[src/rtl/add_round_key_stream.sv]
// ---------------------------------------------------------------------------
// add_round_key_stream
//
// Streaming AES AddRoundKey stage. A block of BLOCK_BYTES bytes arrives as
// BEATS = BLOCK_BYTES/LANE_BYTES beats of state bytes plus matching round-key
// bytes. The block is buffered (LOAD), then emitted beat by beat as
// state XOR key (DRAIN). A block may reuse the previously stored round key
// through key_keep, sampled on the first beat of that block.
//
// Ports
//   clk        : single clock, rising edge
//   rst_n      : synchronous active-low reset
//   din        : state beat, byte i on bits [8i+7:8i]
//   key        : round-key beat, sampled together with din
//   key_keep   : on first beat of a block, 1 = reuse stored key
//   in_valid   : din/key/key_keep valid
//   in_ready   : high while loading a block
//   dout       : din XOR key beat, forced to 0 while out_valid is low
//   out_valid  : dout valid (high while draining a block)
//   out_ready  : downstream accepts dout
//   out_last   : final beat of the block on dout
//   blk_count  : blocks fully drained since reset, wraps at 16 bits
// ---------------------------------------------------------------------------
module add_round_key_stream #(
  parameter int LANE_BYTES  = 1,
  parameter int BLOCK_BYTES = 16
) (
  input  logic                    clk,
  input  logic                    rst_n,
  input  logic [8*LANE_BYTES-1:0] din,
  input  logic [8*LANE_BYTES-1:0] key,
  input  logic                    key_keep,
  input  logic                    in_valid,
  output logic                    in_ready,
  output logic [8*LANE_BYTES-1:0] dout,
  output logic                    out_valid,
  input  logic                    out_ready,
  output logic                    out_last,
  output logic [15:0]             blk_count
);

  localparam int W     = 8 * LANE_BYTES;
  localparam int BEATS = BLOCK_BYTES / LANE_BYTES;
  localparam int CW    = (BEATS > 1) ? $clog2(BEATS) : 1;
  // Buffers are sized to the full counter range so every index is in bounds.
  localparam int DEPTH = 1 << CW;
  localparam logic [CW-1:0] LAST_IDX = CW'(BEATS - 1);

  generate
    if ((BLOCK_BYTES % LANE_BYTES) != 0) begin : g_bad_block
      $error("add_round_key_stream: BLOCK_BYTES must be a multiple of LANE_BYTES");
    end
    if (!(LANE_BYTES == 1 || LANE_BYTES == 2 || LANE_BYTES == 4 ||
          LANE_BYTES == 8 || LANE_BYTES == 16)) begin : g_bad_lane
      $error("add_round_key_stream: LANE_BYTES must be 1, 2, 4, 8 or 16");
    end
  endgenerate

  typedef enum logic {
    LOAD  = 1'b0,
    DRAIN = 1'b1
  } state_e;

  state_e          state_q, state_d;
  logic [CW-1:0]   wr_cnt_q, wr_cnt_d;
  logic [CW-1:0]   rd_cnt_q, rd_cnt_d;
  logic            key_loaded_q, key_loaded_d;
  logic            reuse_q, reuse_d;
  logic            in_ready_q, in_ready_d;
  logic            out_valid_q, out_valid_d;
  logic            out_last_q, out_last_d;
  logic [15:0]     blk_count_q, blk_count_d;

  logic [W-1:0]    data_buf [DEPTH];
  logic [W-1:0]    key_buf  [DEPTH];

  logic            in_xfer;
  logic            out_xfer;
  logic            reuse_eff;
  logic            key_we;

  // Bytewise XOR of a state beat with a key beat; zero when nothing is valid
  // so idle cycles never expose buffer contents.
  function automatic logic [W-1:0] add_key(input logic [W-1:0] state_beat,
                                           input logic [W-1:0] key_beat,
                                           input logic         vld);
    return vld ? (state_beat ^ key_beat) : '0;
  endfunction

  always_comb begin
    in_xfer  = in_valid && in_ready_q;
    out_xfer = out_valid_q && out_ready;
    // The reuse decision for the first beat is taken straight from the inputs
    // so that beat's key write is already suppressed; later beats use the
    // latched decision. Reuse is impossible before any full key exists.
    reuse_eff = (wr_cnt_q == '0) ? (key_keep && key_loaded_q) : reuse_q;
    key_we    = in_xfer && !reuse_eff;
  end

  always_comb begin
    state_d      = state_q;
    wr_cnt_d     = wr_cnt_q;
    rd_cnt_d     = rd_cnt_q;
    key_loaded_d = key_loaded_q;
    reuse_d      = reuse_q;
    in_ready_d   = in_ready_q;
    out_valid_d  = out_valid_q;
    out_last_d   = out_last_q;
    blk_count_d  = blk_count_q;

    case (state_q)
      LOAD: begin
        if (in_xfer) begin
          if (wr_cnt_q == '0) begin
            reuse_d = key_keep && key_loaded_q;
          end
          if (wr_cnt_q == LAST_IDX) begin
            state_d      = DRAIN;
            wr_cnt_d     = '0;
            rd_cnt_d     = '0;
            key_loaded_d = 1'b1;
            in_ready_d   = 1'b0;
            out_valid_d  = 1'b1;
            // A single-beat block starts draining on its last beat.
            out_last_d   = (BEATS == 1);
          end else begin
            wr_cnt_d = wr_cnt_q + CW'(1);
          end
        end
      end
      DRAIN: begin
        if (out_xfer) begin
          if (rd_cnt_q == LAST_IDX) begin
            state_d     = LOAD;
            rd_cnt_d    = '0;
            in_ready_d  = 1'b1;
            out_valid_d = 1'b0;
            out_last_d  = 1'b0;
            blk_count_d = blk_count_q + 16'd1;
          end else begin
            rd_cnt_d   = rd_cnt_q + CW'(1);
            out_last_d = ((rd_cnt_q + CW'(1)) == LAST_IDX);
          end
        end
      end
      default: begin
        state_d = LOAD;
      end
    endcase
  end

  always_ff @(posedge clk) begin
    if (!rst_n) begin
      state_q      <= LOAD;
      wr_cnt_q     <= '0;
      rd_cnt_q     <= '0;
      key_loaded_q <= 1'b0;
      reuse_q      <= 1'b0;
      in_ready_q   <= 1'b1;
      out_valid_q  <= 1'b0;
      out_last_q   <= 1'b0;
      blk_count_q  <= '0;
    end else begin
      state_q      <= state_d;
      wr_cnt_q     <= wr_cnt_d;
      rd_cnt_q     <= rd_cnt_d;
      key_loaded_q <= key_loaded_d;
      reuse_q      <= reuse_d;
      in_ready_q   <= in_ready_d;
      out_valid_q  <= out_valid_d;
      out_last_q   <= out_last_d;
      blk_count_q  <= blk_count_d;
    end
  end

  // Block buffers carry no reset; a discarded partial block is simply
  // overwritten by the next one.
  always_ff @(posedge clk) begin
    if (in_xfer) begin
      data_buf[wr_cnt_q] <= din;
    end
    if (key_we) begin
      key_buf[wr_cnt_q] <= key;
    end
  end

  assign in_ready  = in_ready_q;
  assign out_valid = out_valid_q;
  assign out_last  = out_last_q;
  assign blk_count = blk_count_q;
  assign dout      = add_key(data_buf[rd_cnt_q], key_buf[rd_cnt_q], out_valid_q);

endmodule
[config.mk]
export PLATFORM = ihp-sg13g2
export DESIGN_NAME = add_round_key_stream
export DESIGN_NICKNAME = d
export VERILOG_FILES = /design/src/rtl/add_round_key_stream.sv
export SDC_FILE = /design/constraint.sdc
export NUM_CORES = 1
export LEC_CHECK = 0
export BUFFER_PORTS_ARGS = -buffer_cell sg13g2_buf_2
export CORE_UTILIZATION = 40
export CTS_CLUSTER_DIAMETER = 120
export DETAILED_ROUTE_END_ITERATION = 7
export MAX_ROUTING_LAYER = Metal4
export SLEW_MARGIN = 20
export SYNTH_ARGS = -nofsm -noshare
export SYNTH_HDL_FRONTEND = slang
export SYNTH_SLANG_ARGS = --single-unit
[constraint.sdc]
create_clock -name clk -period 1.2 [get_ports clk]
set_clock_uncertainty 0.1 [all_clocks]
set_input_delay 0.24 -clock clk [delete_from_list [all_inputs] [get_ports clk]]
set_output_delay 0.24 -clock clk [all_outputs]
set_load 0.02 [all_outputs]
======== Yosys cells after proc, flatten, opt, wreduce, memory -nomap -nowiden ========
Memories as Yosys holds them, arrays and structs flattened. A register that Yosys moved wholly into a read port is not among the register bits.
Cells that the tools add are included.
cells by class
  $add $sub $neg .......................... 3
  eq/ne operators ......................... 7
  muxes and demuxes ....................... 34
  bitwise gates (word level) .............. 2
  reduce and logical (&&, ||, !) cells .... 11
operators by type and width
  cell                                                   number
  two-way mux 4 bit                                      9
  two-way mux 1 bit                                      19
  adder 16 x 1 -> 16 bit, second input constant          1
  equality test 4 bit, second input constant             3
  AND reduction 3 bit                                    3
  adder 4 x 1 -> 4 bit, second input constant            2
  two-way mux 8 bit                                      1
  one-hot mux 1 bit (2 select lines)                     4
  one-hot mux 4 bit (2 select lines)                     1
  bitwise XOR 8 bit                                      1
  logical AND 1 bit                                      4
  logical NOT 4 bit                                      1
  inequality test 2 x 1 -> 1 bit, second input constant  2
  inequality test 2 bit, second input constant           2
  AND reduction 4 bit                                    1
  AND reduction 2 bit                                    1
  logical NOT 1 bit                                      1
  NOT 1 bit                                              1
storage, ports and cells
  register bits after elaboration ......... 30
  memory bits (writable) .................. 256
  word-level logic and storage cells ...... 68
  memories kept ........................... 2
memories
  memory    words  bits a word  read ports  clocked after Yosys merged registers in  write ports  RTL line  text
  data_buf  16     8            1           1                                        1            74        logic [W-1:0] data_buf [DEPTH];
  key_buf   16     8            1           1                                        1            75        logic [W-1:0] key_buf [DEPTH];

======== Depth between registers and ports, before layout ========
Gate-level depths: netlist of the first run.
  word-level depth ........................ 6
  gate-level depth with buffers ........... 8
  mapped depth without buffers ............ 5

======== Worst setup path after synthesis of the first run ========
Ideal clock, no wire load.
  kind .................................... register -> output
  from .................................... register with a tool-made name
  to ...................................... output dout[0]
  data arrival time ....................... 1110 ps
  required time ........................... 860 ps
  path slack .............................. -250 ps
  stages on the path, launching flop included .. 7
  path through ............................ dfrbpq_1 -> buf_8 -> buf_2 -> mux4_1 -> mux2_1 -> xnor2_1 -> o21ai_1
RTL lines
  element    RTL line  text
  to (decl)  35        output logic [8*LANE_BYTES-1:0] dout,

==> metrics.cfg, run 1 <==
[floorplan]
rows=65
ios=48
core_um2=61100
initial_core_util=0.406
die_y_um=284
tap_cells=0
die_x_um=284
dieArea_um2=80600

[cts]
cts_root_buffer=buf_8
cts_buffers=46
path_clk_slew_ps=30
cts_max_level=3
cts_buffer_depth=3
cts_num_sinks=290
cts_tree=built
worstSkewPairLatency_ps=310

[timing]
slew_viol_final=0
slew_headroom=0.913
finalWorstSetupSlack_ps=-715
finalHoldViolCount=0
rsz0062_at_grt=true
tns_ps=-5520
hold_slack_ps=48.9
period_needed_ps=1910
drv_fanout=0
worst_pin_slew_ps=217
fmax_mhz=522
timing.final.crit_share=1.60
setup_viol=13

[setup_path]
crit_family=buffers and inverters
worstRegToRegCells=7
endpoint_kind=primary output
crit_type=reg2out
cp_slowest_cell=mux4_1
cp-start-kind=register
worst_r2r_endpoint=blk_count[15]$_SDFFE_PN0P_
required_ps=860
r2r_setup_slack_ps=-60
worstPathArrival_ps=1570
cp_common_cell=buf_8
crit_chain=buf_8 -> buf_8 -> buf_16 -> buf_8 -> mux4_1 -> mux2_2 -> xor2_1 -> nand2_2 -> o21ai_1 -> buf_2
cp_max_fo=7
crit_end=dout[1]
crit_cells=10
rr_startpoint=out_valid$_SDFFE_PN0P_
slowest_delay_ps=210
path_buf_inv=5

[logic_synthesis]
synthTopCellsByArea=dfrbpq_1 57%, mux2_1 21%, mux4_1 9.8%
seq_area_frac_synth=0.573
synth_comb_area_leader=multiplexers
syn_inst=939
yosysWarningCount=1
yosys.area_share.simple=0.0449
yosysTopAreaCellShare=0.573
ys_top_cells_by_count=290 x dfrbpq_1, 290 x mux2_1, 64 x mux4_1
synth-xor-area-share=0.0217
synth_compound_area_frac=0.00739
synth_area_um2=24800
synth_area_per_cell_um2=26.4
synthMuxAreaShare=0.311
yosysTopAreaCell=dfrbpq_1
synth_cell_types=30
ys_ff_latch=290
synth_ff_type=dfrbpq_1

[final_layout]
antennaDiodeCount=0
nNetsFinal=1592
fillers=3092
drive_gt1_frac=0.170
syn_to_final_growth_pct=32.3
finalNonFillerCells=1573

[global_route]
grt_max_degree=9
grt_usage=0.0986
grt_pass1_vias=9558
antenna_found_initial=0
grt_first_pass_wirelength_um=67100
grt_overflow=0

[power_and_ir_drop]
p_int_w=0.0212
vdd_drop_max_mv=9.75
p_leak_nw=2030
clockPowerShare=0.331
p_sw_frac=0.160
power_density_nw_per_um2=771
pwr-share-seq=0.573
power.switching_w=0.00404
p_comb_frac=0.096

[detailed_routing]
drt_wl_total_um=44200
first_pass_iters=4
route.detailed.drc=0
ant_nets=0
routed_via_density=5.40
via_count=8500
dr.first_iter.drc_count=260
wl_per_cell_um=28.1

[run_status]
failed_checks=negative setup slack
outcome=finished, violations left

[placed_design]
dp_cells=1488
port_buffers=47
hpwl_um=31600
gp_congestion=0.603

[worst_hold_path]
hp-class=in2reg
min_from=din[1]
min_path_cells=2

[run]
drv_cap=0

## repair_timing
item,CTS,global route
resized for setup,55,59
hold endpoints to repair,2,1
gates cloned,0,0
endpoints found under the setup margin,168,224
setup buffers,15,19
pin swaps,23,29
hold buffers,1,1
## state kept, by name, indices dropped and copies added (netlist names), named ones only
register and count:
rd_cnt_q 4, in_ready 1, wr_cnt_q 4, key_buf 128, out_valid 1, data_buf 128, blk_count 16, reuse_q 1
key_loaded_q 1, state_q 1, out_last 1
## worst min path at each step
stage / end / slack (ps)
4_1_cts: data_buf[0][7]$_DFFE_PP_ / 6
2_1_floorplan: data_buf[10][3]$_DFFE_PP_ / 200
5_1_grt: data_buf[1][1]$_DFFE_PP_ / 10
3_3_place_gp: data_buf[5][7]$_DFFE_PP_ / 210
6_report: data_buf[1][1]$_DFFE_PP_ / 50
3_5_place_dp: key_buf[2][4]$_DFFE_PP_ / 210
## area by class of cell
| type | count | area (um^2) | area share |
|---|---|---|---|
| flip-flops and latches | 290 | 14200 | 0.433 |
| repair buffers | 399 | 4580 | 0.139 |
| tie cells | 290 | 2100 | 0.0642 |
| multi-input cells | 538 | 9800 | 0.299 |
| clock buffers | 50 | 2070 | 0.0632 |
| inverters | 6 | 34.5 | 0.00105 |
## layout by cell type (no fill, tap or decap), drive strengths merged, types with 7 or more instances in the layout
cell / Yosys / layout
dfrbpq: 290 / 290
buf: 104 / 447
xor2: 13 / 13
a21oi: 7 / 7
and2: 7 / 7
nor3: 21 / 21
mux4: 64 / 64
o21ai: 12 / 12
nand2: 21 / 21
mux2: 290 / 290
xnor2: 24 / 24
nor2: 48 / 48
tiehi: 1 / 290
## stage by stage
step,total power (W),util,area (um^2),worst slack (ps)
floorplan,0.0162,-,27100,-159
global placement,0.0169,0.486,29700,-506
detailed placement,0.0170,0.486,29700,-529
CTS,0.0254,0.529,32300,-786
global route,0.0260,0.537,32800,-851
finish,0.0253,0.537,32800,-715
## power groups by stage
stage	sequential [W]	clock (W)	combinational [W]
global route	0.0145	0.00881	0.00264
finish	0.0145	0.00838	0.00242
global placement	0.0146	0	0.00232
detailed placement	0.0146	0	0.00236
floorplan	0.0145	0	0.00170
CTS	0.0145	0.00846	0.00241
## cell families (layout without fill, tap and decap cells)
family,Yosys count,count (layout)
compound gates,20,20
xor+xnor,37,37
buf+inv,110,455
flops,290,290
mux,354,354
other cells,1,290
simple gates,127,127
## layer usage
metal   wire [um]  global-route usage
Metal2      24100               0.172
Metal5          0                   -
Metal3      19600               0.118
Metal4        510             0.00106
(Power assumes the default switching activity.)
==> inputs of run 2 (changes only) <==
ABC_CLOCK_PERIOD_IN_PS = 1200   (was unset)
HOLD_SLACK_MARGIN = 0.12   (was unset)
REMOVE_ABC_BUFFERS = 1   (was unset)
==> run 2 against run 1 <==
- the run still ends with negative setup slack unresolved
- sequential power hardly changed
- first-iteration DRC count increased by 9.2%
- setup slack lost 2.2 ps
- sequential cell count is the same
- global-route usage is 0.31 points higher
- die area stayed put
- critical endpoint is now dout[2]
- largest cell class unchanged
==> metrics.cfg, run 2 (synthesized netlist as in run 1, its figures left out) <==
[run_status]
outcome=finished, violations left
failed_checks=negative setup slack

[worst_hold_path]
min_from=rst_n
hp-class=in2reg
min_path_cells=3  ; +1

[floorplan]
rows=65  ; unchanged
die_y_um=284  ; unchanged
initial_core_util=0.406  ; unchanged
tap_cells=0  ; unchanged
ios=48  ; unchanged
core_um2=61100  ; unchanged
die_x_um=284  ; unchanged
dieArea_um2=80600  ; unchanged

[detailed_routing]
wl_per_cell_um=28.7  ; +2.0%
route.detailed.drc=0  ; unchanged
routed_via_density=5.42  ; +0.33%
first_pass_iters=4  ; unchanged
drt_wl_total_um=45400  ; +2.7%
via_count=8582  ; +0.96%
ant_nets=0  ; unchanged
dr.first_iter.drc_count=284  ; +9.2%

[final_layout]
antennaDiodeCount=0  ; unchanged
nNetsFinal=1602  ; +0.63%
finalNonFillerCells=1583  ; +0.64%
fin_area_um2=32800  ; about the same
layout_common_cells=290 x tiehi, 284 x dfrbpq_1, 282 x mux2_1
drive_gt1_frac=0.164  ; -0.00676
final_common_cell=tiehi
syn_to_final_growth_pct=32.3  ; about the same

[cts]
cts_max_level=3  ; unchanged
cts_tree=built
path_clk_slew_ps=30  ; about the same
cts_root_buffer=buf_8
cts_num_sinks=290  ; unchanged
cts_buffer_depth=3  ; unchanged
worstSkewPairLatency_ps=300  ; about the same
cts_buffers=46  ; unchanged

[timing]
timing.final.crit_share=1.60  ; +0.00182
fmax_mhz=522  ; -0.11%
finalHoldViolCount=0  ; unchanged
rsz0062_at_grt=true
slew_viol_final=0  ; unchanged
slew_headroom=0.911  ; -0.00189
setup_viol=16  ; +3
hold_slack_ps=154  ; +106 ps
finalWorstSetupSlack_ps=-717  ; -2.18 ps
drv_fanout=0  ; unchanged
period_needed_ps=1920  ; +2.18 ps
worst_pin_slew_ps=222  ; +4.73 ps

[setup_path]
endpoint_kind=primary output
cp_slowest_cell=mux4_1
cp_max_fo=7  ; unchanged
worstRegToRegCells=7  ; unchanged
cp-start-kind=register
required_ps=860  ; about the same
crit_type=reg2out
worstPathArrival_ps=1580  ; about the same
rr_startpoint=in_ready$_SDFFE_PN1P_
slowest_delay_ps=250  ; +40 ps
crit_chain=buf_8 -> buf_16 -> buf_1 -> mux4_1 -> mux2_1 -> xnor2_1 -> o21ai_1 -> buf_2

[run]
drv_cap=0  ; unchanged

[power_and_ir_drop]
power_density_nw_per_um2=770  ; about the same
p_leak_nw=2020  ; -0.66%
vdd_drop_max_mv=26.5  ; +170%

[placed_design]
dpl_worst_slack_ps=-463  ; +65.1 ps
place_area_um2=29700  ; +0.15%
dp_cells=1491  ; +0.20%
port_buffers=47  ; unchanged
gp_congestion=0.581  ; -3.8%
hpwl_um=32000  ; +1.2%

[global_route]
grt_first_pass_wirelength_um=68900  ; +2.6%
grt_max_degree=9  ; unchanged
grt_overflow=0  ; unchanged
grt_pass1_vias=9495  ; -0.66%
grt_usage=0.102  ; +0.00311
antenna_found_initial=0  ; unchanged

==> run 2: metal layers <==
metal,wire (um),vias to the layer above,GRT usage
Metal5,0,-,-
Metal4,495,0,0.000745
Metal3,20300,77,0.122
Metal2,24500,3838,0.177
Metal1,-,4667,-
==> run 2: power breakdown <==
group	internal, W	total (W)	switching, W
logic	0.00154	0.00240	0.000860
clock network	0.00550	0.00836	0.00286
registers	0.0142	0.0145	0.000269
==> run 2: layout make-up <==
type                    count  area, um^2
fillers                  3144       28300
repair buffers            409        4610
inverters                   6        32.7
clock buffers              50        2070
tie cells                 290        2100
flip-flops and latches    290       14200
multi-input cells         538        9770
==> run 2: repair_timing <==
| action | in CTS | in global routing |
|---|---|---|
| setup buffers | 11 | 20 |
| endpoints found under the setup margin | 191 | 253 |
| gates resized for setup | 48 | 54 |
| hold endpoints to repair | 36 | 0 |
| gates cloned | 0 | 0 |
| hold buffers | 13 | 0 |
| pin swaps | 15 | 32 |
==> run 2: worst paths after layout <==
| check | end | slack, ps |
|---|---|---|
| hold / removal | wr_cnt_q[0]$_SDFFE_PN0P_ | 150 |
| setup reg to reg | key_buf[5][4]$_DFFE_PP_ | -20 |
| setup / recovery | dout[2] | -720 |
| hold reg to reg | key_buf[14][3]$_DFFE_PP_ | 210 |
==> run 2: stage by stage <==
| step | utilization | TNS (ps) | total power [W] |
|---|---|---|---|
| after global routing | 0.537 | -11110 | 0.0260 |
| after global placement | 0.486 | -22560 | 0.0169 |
| after CTS | 0.530 | -5910 | 0.0253 |
| after floorplan | - | -68100 | 0.0161 |
| final | 0.537 | -5500 | 0.0253 |
| after detailed placement | 0.486 | -25120 | 0.0169 |
==> run 2: critical path, delay by kind of cell, from the launching register on <==
family	cells	cell delay (ps)
buffers and inverters	4	450
muxes	2	380
DFF	1	180
AOI/OAI and AO/OA	1	160
xor gates and xnor gates	1	100
==> inputs of run 3 (changes only) <==
BUFFER_PORTS_ARGS = -buffer_cell sg13g2_buf_4   (was -buffer_cell sg13g2_buf_2)
==> run 3 against run 2 <==
- the flow still finishes with violations (negative setup slack)
- setup slack better by 37 ps
- core utilization is 0.92 points higher
- routed wire length is 1.2% higher
- largest cell class unchanged
- largest power group unchanged
- critical path depth is 1 higher
- critical path type unchanged
- hold slack better by 25 ps
- highest routed layer unchanged
- global-route usage is 0.20 points higher
- count of clock-buffer cells in the layout stayed put
- via count is 1.1% higher
==> metrics.cfg, run 3 (synthesized netlist as in run 1, its figures left out) <==
[timing]
finalHoldViolCount=0  ; unchanged
period_needed_ps=1880  ; -36.8 ps
drv_fanout=0  ; unchanged
slew_headroom=0.906  ; -0.00591
slew_viol_final=0  ; unchanged
worst_pin_slew_ps=237  ; +14.8 ps
timing.final.crit_share=1.57  ; -0.0306
setup_viol=30  ; +14
finalWorstSetupSlack_ps=-680  ; +36.8 ps
tns_ps=-5470  ; +30.5 ps
rsz0062_at_grt=true
fmax_mhz=532  ; +2.0%

[cts]
cts_num_sinks=290  ; unchanged
cts_tree=built
cts_root_buffer=buf_8
cts_max_level=3  ; unchanged
path_clk_slew_ps=30  ; about the same
worstSkewPairLatency_ps=310  ; about the same
cts_buffers=46  ; unchanged
cts_buffer_depth=3  ; unchanged

[detailed_routing]
route.detailed.drc=0  ; unchanged
ant_nets=0  ; unchanged
wl_per_cell_um=28.2  ; -1.7%
via_count=8673  ; +1.1%
drt_wl_total_um=45900  ; +1.2%
routed_via_density=5.32  ; -1.9%
dr.first_iter.drc_count=261  ; -8.1%
first_pass_iters=4  ; unchanged

[placed_design]
gp_congestion=0.569  ; -1.9%
hpwl_um=33000  ; +3.1%
dp_cells=1531  ; +2.7%
port_buffers=47  ; unchanged

[floorplan]
core_um2=61100  ; unchanged
tap_cells=0  ; unchanged
ios=48  ; unchanged
die_y_um=284  ; unchanged
rows=65  ; unchanged
dieArea_um2=80600  ; unchanged
die_x_um=284  ; unchanged
initial_core_util=0.406  ; unchanged

[setup_path]
crit_type=reg2out
cp_max_fo=7  ; unchanged
cp-start-kind=register
crit_chain=buf_2 -> buf_8 -> buf_8 -> mux4_1 -> mux2_1 -> xor2_1 -> nand2_1 -> o21ai_1 -> buf_4
required_ps=860  ; about the same
cp_slowest_cell=mux4_1
endpoint_kind=primary output
slowest_delay_ps=230  ; -20 ps
worstPathArrival_ps=1540  ; -40 ps
r2r_setup_slack_ps=-20  ; about the same
crit_family=buffers and inverters
path_buf_inv=4  ; unchanged
cp_common_cell=buf_8

[run_status]
outcome=finished, violations left
failed_checks=negative setup slack

[power_and_ir_drop]
power_w=0.0253  ; +0.26%
p_leak_nw=1990  ; -1.4%
vdd_drop_max_mv=14.3  ; -46%
power_density_nw_per_um2=759  ; -1.4%

[final_layout]
nNetsFinal=1649  ; +2.9%
register_area_um2=14200  ; about the same
layout_common_cells=298 x buf_1, 290 x tiehi, 282 x mux2_1, 282 x dfrbpq_1
multiInputGateArea_um2=9790  ; +0.24%
finalNonFillerCells=1630  ; +3.0%
drive_gt1_frac=0.161  ; -0.00288
antennaDiodeCount=0  ; unchanged
fillers=3120  ; -0.76%
syn_to_final_growth_pct=34.6
final_common_cell=buf_1

[global_route]
antenna_found_initial=0  ; unchanged
grt_pass1_vias=9695  ; +2.1%
grt_usage=0.104  ; +0.00202
grt_max_degree=9  ; unchanged
grt_first_pass_wirelength_um=70000  ; +1.6%
grt_overflow=0  ; unchanged

[run]
drv_cap=0  ; unchanged

[worst_hold_path]
hp-class=in2reg

==> run 3: changes by cell type in the layout (fill, tap and decap cells not counted), sizes merged <==
cell | previous run | this run
buf | 446 | 492
dlygate4sd3 | 13 | 14
==> run 3: stage by stage <==
| stage | worst slack (ps) | hold WS (ps) | cell area, um^2 | util |
|---|---|---|---|---|
| after floorplan | -1610 | 199 | 25900 | - |
| after global placement | -443 | 208 | 30300 | 0.496 |
| after global routing | -797 | 162 | 33400 | 0.546 |
| after CTS | -729 | 159 | 32900 | 0.539 |
| final | -680 | 180 | 33400 | 0.546 |
| after detailed placement | -433 | 210 | 30300 | 0.496 |
==> run 3: final timing paths <==
kind | from | to | depth (start not counted)
min | key[5] | key_buf[7][5]$_DFFE_PP_ | 3
max reg2reg | in_ready$_SDFFE_PN1P_ | key_buf[6][4]$_DFFE_PP_ | 6
max | register | dout[6] | 9
min reg2reg | key_buf[13][6]$_DFFE_PP_ | key_buf[13][6]$_DFFE_PP_ | 1
==> run 3: layer usage <==
layer   track usage  wire (um)  up-vias
Metal3        0.124      20700       50
Metal4            0        380        0
Metal2        0.182      24900     3872
Metal5            -          0        -
Metal1            -          -     4751
==> run 3: timing repair <==
item | 4_1_cts | 5_1_grt
resized for setup | 42 | 53
setup buffers | 21 | 20
pin swaps | 17 | 43
hold buffers | 14 | 0
hold endpoints to repair | 37 | 0
endpoints found under the setup margin | 248 | 271
==> run 3: layout make-up <==
type                            count  share of cell area
Inverter                            6            0.000979
Timing Repair Buffer              456               0.154
Sequential cell                   290               0.426
Clock buffer                       50              0.0621
Tie cell                          290              0.0631
Multi-Input combinational cell    538               0.293
==> run 3: report_power, final <==
part	internal [W]	switching, W
clock	0.00549	0.00284
combinational	0.00160	0.000876
sequential	0.0142	0.000278
==> run 3: worst register-to-register path: stages (launching register included) <==
cell and delay, ps:
dfrbpq_2 200, nand3_1 110, or2_2 200, buf_1 90
nor3_2 100, buf_8 130, mux2_1 170
